==> src/rtl/vend_pkg.sv <==
// Shared definitions for the vend datapath: sequencer state codes, coffee
// selection codes, flavour valve bit positions and small elaboration helpers.
package vend_pkg;

   localparam logic [3:0] ST_IDLE    = 4'd0;
   localparam logic [3:0] ST_HEAT    = 4'd1;
   localparam logic [3:0] ST_CUP     = 4'd2;
   localparam logic [3:0] ST_WATER   = 4'd3;
   localparam logic [3:0] ST_SHOT    = 4'd4;
   localparam logic [3:0] ST_STIR    = 4'd5;
   localparam logic [3:0] ST_DONE    = 4'd6;
   localparam logic [3:0] ST_RELEASE = 4'd7;
   localparam logic [3:0] ST_FAULT   = 4'd8;

   typedef enum logic [3:0] {
      S_IDLE    = ST_IDLE,
      S_HEAT    = ST_HEAT,
      S_CUP     = ST_CUP,
      S_WATER   = ST_WATER,
      S_SHOT    = ST_SHOT,
      S_STIR    = ST_STIR,
      S_DONE    = ST_DONE,
      S_RELEASE = ST_RELEASE,
      S_FAULT   = ST_FAULT
   } seq_state_t;

   localparam logic [2:0] SEL_PLAIN = 3'd1;
   localparam logic [2:0] SEL_HAZEL = 3'd2;
   localparam logic [2:0] SEL_COCO  = 3'd3;

   localparam int FLV_HAZEL = 0;
   localparam int FLV_COCO  = 1;

   function automatic logic sel_valid(input logic [2:0] sel);
      return (sel >= SEL_PLAIN) && (sel <= SEL_COCO);
   endfunction

   function automatic int max_of(input int a, input int b);
      return (a > b) ? a : b;
   endfunction

endpackage

==> src/rtl/phase_timer.sv <==
// Loadable down-counter with zero flag; saturates at zero so it never wraps.
// Load has priority over counting; one instance times every sequencer phase.
module phase_timer #(
   parameter int W = 6
) (
   input  logic         clk,
   input  logic         reset,
   input  logic         load,
   input  logic [W-1:0] load_val,
   output logic         zero
);

   logic [W-1:0] count;

   always_ff @(posedge clk) begin
      if (reset) begin
         count <= '0;
      end else if (load) begin
         count <= load_val;
      end else if (count != '0) begin
         count <= count - 1'b1;
      end
   end

   assign zero = (count == '0);

endmodule

==> src/rtl/dispense_seq.sv <==
// Coffee dispense sequencer: heater check, cup drop, water pour, optional flavour
// shot and (with DISPENSE_STIR_EN defined) a stir phase; Moore outputs from state.
module dispense_seq
   import vend_pkg::*;
#(
   parameter int CUP_CYCLES   = 4,
   parameter int WATER_CYCLES = 16,
   parameter int SHOT_CYCLES  = 8,
   parameter int STIR_CYCLES  = 6,
   parameter int HEAT_TIMEOUT = 64
) (
   input  logic       clk,
   input  logic       reset,
   input  logic       dispense,
   input  logic [2:0] coffee_select,
   input  logic       heater_ready,
   output logic       dispense_done,
   output logic       seq_busy,
   output logic       cup_drop,
   output logic       water_valve,
   output logic [1:0] flavour_valve,
   output logic       stir_motor,
   output logic       fault
);

   localparam int MAX_CYC = max_of(max_of(max_of(CUP_CYCLES, WATER_CYCLES),
                                          max_of(SHOT_CYCLES, STIR_CYCLES)),
                                   HEAT_TIMEOUT);
   localparam int TW = $clog2(MAX_CYC);

   localparam logic [TW-1:0] HEAT_LD  = TW'(HEAT_TIMEOUT - 1);
   localparam logic [TW-1:0] CUP_LD   = TW'(CUP_CYCLES - 1);
   localparam logic [TW-1:0] WATER_LD = TW'(WATER_CYCLES - 1);
   localparam logic [TW-1:0] SHOT_LD  = TW'(SHOT_CYCLES - 1);
   localparam logic [TW-1:0] STIR_LD  = TW'(STIR_CYCLES - 1);

   // Where the sequence goes once the pour (and any flavour shot) is finished.
`ifdef DISPENSE_STIR_EN
   localparam seq_state_t POST_STATE = S_STIR;
   localparam logic       POST_LOAD  = 1'b1;
`else
   localparam seq_state_t POST_STATE = S_DONE;
   localparam logic       POST_LOAD  = 1'b0;
`endif

   seq_state_t    state, state_n;
   logic [2:0]    sel_q, sel_n;
   logic          tmr_load;
   logic [TW-1:0] tmr_val;
   logic          tmr_zero;

   phase_timer #(.W(TW)) u_timer (
      .clk      (clk),
      .reset    (reset),
      .load     (tmr_load),
      .load_val (tmr_val),
      .zero     (tmr_zero)
   );

   always_ff @(posedge clk) begin
      if (reset) begin
         state <= S_IDLE;
         sel_q <= '0;
      end else begin
         state <= state_n;
         sel_q <= sel_n;
      end
   end

   always_comb begin
      state_n  = state;
      sel_n    = sel_q;
      tmr_load = 1'b0;
      tmr_val  = '0;
      unique case (state)
         S_IDLE: begin
            if (dispense) begin
               if (sel_valid(coffee_select)) begin
                  sel_n    = coffee_select;
                  state_n  = S_HEAT;
                  tmr_load = 1'b1;
                  tmr_val  = HEAT_LD;
               end else begin
                  state_n = S_FAULT;
               end
            end
         end
         S_HEAT: begin
            if (heater_ready) begin
               state_n  = S_CUP;
               tmr_load = 1'b1;
               tmr_val  = CUP_LD;
            end else if (tmr_zero) begin
               state_n = S_FAULT;
            end
         end
         S_CUP: begin
            if (tmr_zero) begin
               state_n  = S_WATER;
               tmr_load = 1'b1;
               tmr_val  = WATER_LD;
            end
         end
         S_WATER: begin
            if (tmr_zero) begin
               if (sel_q != SEL_PLAIN) begin
                  state_n  = S_SHOT;
                  tmr_load = 1'b1;
                  tmr_val  = SHOT_LD;
               end else begin
                  state_n  = POST_STATE;
                  tmr_load = POST_LOAD;
                  tmr_val  = STIR_LD;
               end
            end
         end
         S_SHOT: begin
            if (tmr_zero) begin
               state_n  = POST_STATE;
               tmr_load = POST_LOAD;
               tmr_val  = STIR_LD;
            end
         end
         S_STIR: begin
            if (tmr_zero) begin
               state_n = S_DONE;
            end
         end
         S_DONE:    state_n = S_RELEASE;
         // Hold here until vend drops the request so a held level cannot retrigger.
         S_RELEASE: if (!dispense) state_n = S_IDLE;
         S_FAULT:   state_n = S_FAULT;
         default:   state_n = S_FAULT;
      endcase
   end

   assign seq_busy      = (state != S_IDLE);
   assign cup_drop      = (state == S_CUP);
   assign water_valve   = (state == S_WATER);
   assign dispense_done = (state == S_DONE);
   assign fault         = (state == S_FAULT);

   always_comb begin
      flavour_valve = '0;
      if (state == S_SHOT) begin
         if (sel_q == SEL_HAZEL) flavour_valve[FLV_HAZEL] = 1'b1;
         else                    flavour_valve[FLV_COCO]  = 1'b1;
      end
   end

`ifdef DISPENSE_STIR_EN
   assign stir_motor = (state == S_STIR);
`else
   assign stir_motor = 1'b0;
`endif

endmodule

==> config.mk <==
export PLATFORM = asap7
export DESIGN_NAME = dispense_seq
export DESIGN_NICKNAME = d
export VERILOG_FILES = /design/src/rtl/vend_pkg.sv /design/src/rtl/phase_timer.sv /design/src/rtl/dispense_seq.sv
export SDC_FILE = /design/constraint.sdc
export NUM_CORES = 1
export LEC_CHECK = 0
export BUFFER_PORTS_ARGS = -buffer_cell BUFx2_ASAP7_75t_R
export CAP_MARGIN = 20
export CORE_ASPECT_RATIO = 1.25
export CORE_MARGIN = 1
export CORE_UTILIZATION = 50
export CORNER = TC
export CTS_CLUSTER_DIAMETER = 40
export CTS_CLUSTER_SIZE = 25
export DETAILED_ROUTE_END_ITERATION = 10
export HOLD_SLACK_MARGIN = 8.0
export PLACE_DENSITY = 0.73
export SYNTH_ARGS = -nofsm -noshare
export SYNTH_HDL_FRONTEND = slang
export SYNTH_SLANG_ARGS = --single-unit
==> constraint.sdc <==
# times in ps, capacitances in fF
create_clock -name clk -period 322 [get_ports clk]
set_input_delay 96.6 -clock clk [delete_from_list [all_inputs] [get_ports clk]]
set_output_delay 96.6 -clock clk [all_outputs]
set_load 2 [all_outputs]
== After elaboration in Yosys (flattened, before gate mapping) ==
Cells that the tools add are included.

* Input bits: 7
* Output and inout port bits: 8
* Logic and storage cells: 61
* Bits in registers: 13

* Multiplexer cells: 30
* Add/sub/neg operators: 1
* Reduce and logical (&&, ||, !) cells: 9
* Order comparisons: 2
* Eq/ne operators: 16

{| class="wikitable"
|+ Operator list
! operator !! count
|-
| $mux W4 || 9
|-
| $pmux W6 S5 || 1
|-
| $pmux W4 S7 || 1
|-
| $mux W6 || 4
|-
| $eq A4 B3 Y1 const B || 4
|-
| $eq A4 B2 Y1 const B || 2
|-
| $mux W1 || 8
|-
| $mux W2 || 4
|-
| $logic_not A6 Y1 || 1
|-
| $mux W3 || 2
|-
| $ne A2 B1 Y1 const B || 3
|-
| $reduce_and A6 Y1 || 1
|-
| $reduce_bool A6 Y1 || 1
|-
| $sub A6 B1 Y6 const B || 1
|-
| $eq A4 B1 Y1 const B || 1
|-
| $eq A4 B4 Y1 const B || 1
|-
| $logic_not A4 Y1 || 1
|-
| $ne A2 B2 Y1 const B || 2
|-
| $pmux W1 S4 || 1
|-
| $reduce_bool A4 Y1 || 1
|-
| $eq A3 B2 Y1 const B || 1
|-
| $ge A3 B1 Y1 const B || 1
|-
| $le A3 B2 Y1 const B || 1
|-
| $ne A3 B1 Y1 const B || 1
|-
| other kinds (5) || 5
|}

== Longest topological paths before layout ==
Gate-level depths: netlist (run 1).

* Word-level depth: 6
* Mapped depth: 7
* Mapped depth without buffers: 5

== Modules after synthesis ==
Synthesis (run 1) repeated with hierarchy kept, for this count alone.

* Cells, all modules: 121
* Area total of the unflattened synthesis: 14.361 µm²

{| class="wikitable"
|+ Modules (own cells, without submodules)
! module !! cells each !! area each (µm²) !! instances !! seq. area each (µm²)
|-
| dispense_seq || 83 || 9.142 || 1 || 2.041
|-
| phase_timer || 38 || 5.220 || 1 || 1.750
|}

== Worst setup path before layout (run 1) ==
Ideal clock, no wire load.

* Path type: reg-to-output
* Start point: register state[3]
* End point: output flavour_valve[0]
* Path buffers: 0
* Required time: 225.4 ps
* Cell stages (with the launch flop): 4
* Setup slack: 69.5 ps
* Arrival time: 155.9 ps
* Path through: DFFHQNx1 -> INVx1 -> NOR2x1 -> AND4x1

* Cells in the longest elaborated chain, start to end: 2

{| class="wikitable"
|+ Ends and longest elaborated chain
! what !! line !! RTL
|-
| start: declaration || dispense_seq.sv:46 || <nowiki>seq_state_t state, state_n;</nowiki>
|-
| start signal: assignment || dispense_seq.sv:65 || <nowiki>state <= state_n;</nowiki>
|-
| $eq A4 B3 Y1 || dispense_seq.sv:145 || <nowiki>if (state == S_SHOT) begin</nowiki>
|-
| $mux W2 || dispense_seq.sv:145 ||
|-
| end: declaration || dispense_seq.sv:21 || <nowiki>output logic [1:0] flavour_valve,</nowiki>
|}

Every way passes these cells.

== Final worst setup path (run 1) ==
* Start point: register state[1]
* End point: output cup_drop

* Cells in the longest elaborated chain, start to end: 1

{| class="wikitable"
|+ Ends and longest elaborated chain
! what !! line !! RTL
|-
| $eq A4 B2 Y1 || dispense_seq.sv:138 || <nowiki>assign cup_drop = (state == S_CUP);</nowiki>
|-
| end: declaration || dispense_seq.sv:19 || <nowiki>output logic cup_drop,</nowiki>
|}

Every way passes these cells.

==> qor.yml, run 1 <==
dpl-instance-area_um2: 14.39
vias_per_cell: 6.253
finalCritPeriodShare: 0.9720
start_util: 0.5287
finish.instance_area_um2: 14.87
synth.largest_area_cell: "DFFHQNx1"
synthTopCellsByCount: "DFFHQNx1 (13), INVx1 (10), AND3x1 (9)"
hold_path_end: "sel_q[2]"
setup_viol_count_final: 0
setup-tns-final_ps: 0
async_reset_ff_frac: 0
ys_ff_latch: 13
maxCapViolCount: 0
rr_startpoint: "state[1]"
path_clk_slew_ps: 26
crit_arrival_ps: 216
syn_to_final_growth_pct: 17.65
min-delay-path-class: "reg -> reg"
cts_root_buf: "BUFx2"
multiInputGateArea_um2: 7.800
tritoncts: "built"
port_buffers: 13
grt_max_degree: 11
coreArea_um2: 23.91
ant_nets: 0
die_area_um2: 49.51
vias: 1013
grt_pass1_wl_um: 394
tightest_slew_ps: 57.48
syn_area_um2: 12.64
run_status: "finished clean"
rows: 20
fill_cells: 138
power_density_mw_per_mm2: 22420
critPathLaunch: "state[1]"
clkLatencyLatePin_ps: 43
drt-total-wl_um: 237
skew_ps: 3.920
dr.pass1.iters: 2
nets: 130
cts_buffers: 3
drive_above_1_share: 0.3770
grt_pass1_vias: 958
rrSetupSlack_ps: 68
pin_count: 15
syn_inst: 107
hpwl_um: 194.3
whs_path_depth: 2
min_period_ps: 313.0
yosys-top-cells-area: "DFFHQNx1 (30%), AND4x1 (6.5%), AND3x1 (6.2%)"
synth.top_cell.area_share: 0.2999
ir_drop_mv: 7.484
required_ps: 225
yosysMostFrequentCell: "DFFHQNx1"
rsz0062_at_grt: "false"
critical_path.endpoint_type: "output port"
clk_path_buf_depth: 2
max_slew_margin: 0.8204
wire_per_inst_um: 1.463
r2r-end: "u_timer.count[2]"
finalHoldViolations: 0
min_from: "sel_q[2]"
die_h_um: 7.621
max_freq_mhz: 3195
ys.flop_type: "DFFHQNx1"
seq_area_um2: 3.805
gp_congestion: 0.5198
finalHoldWorstSlack_ps: 71.13
synth_nets: 114
start_kind: "flip-flop"
fp.dieW_um: 6.497
drc: 0
ys_seq_area_frac: 0.2999
overflow: 0
drtIter0Drc: 15
cts.sinks: 13
finalMaxSlewViolations: 0
path_max_fanout: 10
synth.distinct_cells: 30
synth_warnings: 1
synth.avg_cell_area_um2: 0.1181
cts_hold_buf: 0
r2r_cells: 5
cts_max_level: 1
n_antenna_cell: 0
leakage_nw: 12.16
critical_path_class: "reg -> out"
grtUsageTotal: 0.06209
[what timing repair did]
item | CTS | global route
setup buffers | 2 | 0
endpoints found under the setup margin | 2 | 2
resized for setup | 0 | 1
[routing by layer]
layer / track usage / routed length (um)
M3: 0.1424 / 135
M7: 0 / 0
M6: 0 / 0
M2: 0.1198 / 82
M5: 0.02479 / 8
M4: 0.01189 / 12
[how the worst max path moves through the flow]
| stage | end | slack, ps | depth (start not counted) |
|---|---|---|---|
| after CTS | cup_drop | 3 | 3 |
| after global placement | flavour_valve[1] | 48 | 4 |
| after floorplan | flavour_valve[0] | 69 | 3 |
| after detailed placement | flavour_valve[0] | 45 | 4 |
| after global routing | cup_drop | 2 | 3 |
| final | cup_drop | 9 | 3 |
[through the flow]
stage / cells / setup slack [ps] / utilization / power (mW)
finish: 162 / 9.011 / 0.6220 / 0.3334
floorplan: 107 / 69.48 / - / 0.2776
detailed placement: 156 / 45.20 / 0.6018 / 0.3006
global route: 162 / 2.081 / 0.6220 / 0.3449
CTS: 162 / 3.153 / 0.6213 / 0.3328
global placement: 156 / 48.07 / 0.6018 / 0.3002
[kinds of logic after synthesis]
| family | Yosys count | synth area share |
|---|---|---|
| AND/OR/NAND/NOR | 49 | 0.3576 |
| AO/OA/AOI/OAI | 24 | 0.2215 |
| buffers and inverters | 17 | 0.07958 |
| flip-flops | 13 | 0.2999 |
| XOR/XNOR | 3 | 0.03806 |
| other | 1 | 0.003460 |
[report_power, final]
group | switching, mW | internal, mW
Clock | 0.0160 | 0.0126
Sequential | 0.0221 | 0.0772
Combinational | 0.0988 | 0.107
Total | 0.137 | 0.196
[worst max-delay path, cell delays in order (launching register included)]
cell and delay (ps):
DFFHQNx2 83, INVx2 26, AND3x1 38, BUFx2 27
[cells in the final DEF (no fill, tap or decap), types with 4 or more instances in the layout]
cell       n
INVx1     10
AO21x1     7
NAND2x1    5
AND3x1     9
OA211x2    5
OR4x1      4
AND4x1     8
OR2x2      5
BUFx2     17
NOR2x1     6
OR3x1      5
DFFHQNx1  12
AND2x2     5
AOI21x1    4
[cell type report]
class | count | share of cell area
Clock buffer | 4 | 0.01961
Inverter | 12 | 0.03725
Multi-Input combinational cell | 76 | 0.5245
Sequential cell | 13 | 0.2559
Tap cell | 40 | 0.07843
Tie cell | 1 | 0.002941
Timing Repair Buffer | 16 | 0.08137
[state kept, by name, summed over array words and instances (netlist names)]
name and count:
u_timer.count 6, state 4, sel_q 3
(Power assumes the default switching activity.)
==> inputs of run 2 (changes only) <==
--- a/config.mk
+++ b/config.mk
@@ -15,7 +15,8 @@
 export CTS_CLUSTER_SIZE = 25
 export DETAILED_ROUTE_END_ITERATION = 10
 export HOLD_SLACK_MARGIN = 8.0
-export PLACE_DENSITY = 0.73
+export PLACE_DENSITY_LB_ADDON = 0.1
+export SLEW_MARGIN = 20
 export SYNTH_ARGS = -nofsm -noshare
 export SYNTH_HDL_FRONTEND = slang
 export SYNTH_SLANG_ARGS = --single-unit
==> qor.yml, run 2 (synthesis gave the netlist of run 1 again) <==
finalHoldWorstSlack_ps: 70.21
path_clk_slew_ps: 24
max_slew_margin: 0.7828
coreArea_um2: 23.91
clk_path_buf_depth: 2
layout_commonest_cell: "BUFx2"
min-delay-path-class: "reg -> reg"
nets: 129
drtIter0Drc: 11
dr.pass1.iters: 3
top_regs: "u_timer.count x6, state x4, sel_q x3"
hpwl_um: 202.9
top_register: "u_timer.count"
grt_max_degree: 11
rows: 20
wl_m2_um: 81
leakage_nw: 12.16
cts_buffers: 3
cts_hold_buf: 0
ir_drop_mv: 7.496
cts.sinks: 13
wl_m4_um: 11
start_kind: "flip-flop"
syn_to_final_growth_pct: 17.41
path_max_fanout: 10
finalMaxSlewViolations: 0
start_util: 0.5287
drt-total-wl_um: 243
setup_viol_count_final: 0
drive_above_1_share: 0.3719
min_period_ps: 312.4
vias: 983
final_core_util: 0.6207
crit_arrival_ps: 216
grt_pass1_vias: 990
rsz0062_at_grt: "false"
grt_pass1_wl_um: 418
die_area_um2: 49.51
vias_per_cell: 6.106
port_buffers: 13
required_ps: 225
pin_count: 15
slowest_delay_ps: 84
grtUsageTotal: 0.06681
dr_wl_m3_um: 142
skew_ps: 2.487
critical_path_class: "reg -> out"
finalHoldViolations: 0
ant_nets: 0
tightest_slew_ps: 69.49
n_antenna_cell: 0
maxCapViolCount: 0
die_h_um: 7.621
drc: 0
worstPathCellList: "INVx2, AND3x1, BUFx2"
wire_per_inst_um: 1.509
gp_congestion: 0.4976
crit_slowest_cell: "DFFHQNx2"
mostFrequentLayoutCells: "BUFx2 (17), DFFHQNx1 (12), INVx1 (10)"
largest_register_ffs: 6
cts_root_buf: "BUFx2"
tritoncts: "built"
max_freq_mhz: 3201
overflow: 0
clkLatencyLatePin_ps: 42
cts_max_level: 1
run_status: "finished clean"
finalCritPeriodShare: 0.9702
setup-tns-final_ps: 0
critical_path.endpoint_type: "output port"
fp.dieW_um: 6.497
power_density_mw_per_mm2: 22370
## run 2: power breakdown
group          internal (mW)  leakage, nW  switching [mW]
Sequential            0.0772         2.97          0.0232
Clock                 0.0126        0.273          0.0155
Combinational          0.106         8.92          0.0973
## run 2: area by class of cell
cell class	count	area, um^2
Tie cell	1	0.04374
Sequential cell	13	3.805
Inverter	12	0.5540
Timing Repair Buffer	15	1.181
Clock buffer	4	0.2916
Tap cell	40	1.166
Fill cell	153	9.069
Multi-Input combinational cell	76	7.800
## run 2: worst paths after layout
kind / start / to / slack (ps) / cells past startpoint
worst min-delay path: state[3] / state[3] / 70 / 2
worst max register to register: state[0] / u_timer.count[2] / 62 / 5
worst max-delay path: state[1] / cup_drop / 10 / 3
worst min register to register: state[3] / state[3] / 70 / 2
## run 2: critical path, delay by kind of cell (launching register included)
kind / cells / cell delay, ps
AND/OR/NAND/NOR: 1 / 37
buffers and inverters: 2 / 53
flip-flops: 1 / 84
## run 2: per-stage QoR
stage               cells  area [um^2]  worst slack (ps)  total power, mW
finish                161        14.84             9.600           0.3321
global route          161        14.84             1.497           0.3463
CTS                   161        14.83             2.528           0.3329
detailed placement    156        14.39             45.47           0.3012
global placement      156        14.39             48.23           0.3001
floorplan             107        12.64             69.48           0.2776
## run 2: routing by layer
metal | track usage | share of wire | vias to the layer above
M7 | 0 | 0 | -
M6 | 0 | 0 | 0
M5 | 0.02479 | 0.033 | 0
M4 | 0.01784 | 0.045 | 14
M3 | 0.1558 | 0.58 | 46
M2 | 0.1232 | 0.33 | 514
M1 | - | - | 409
## run 2: what timing repair did
action	CTS	global route
setup buffers	1	0
gates resized for setup	0	1
endpoints found under the setup margin	2	2
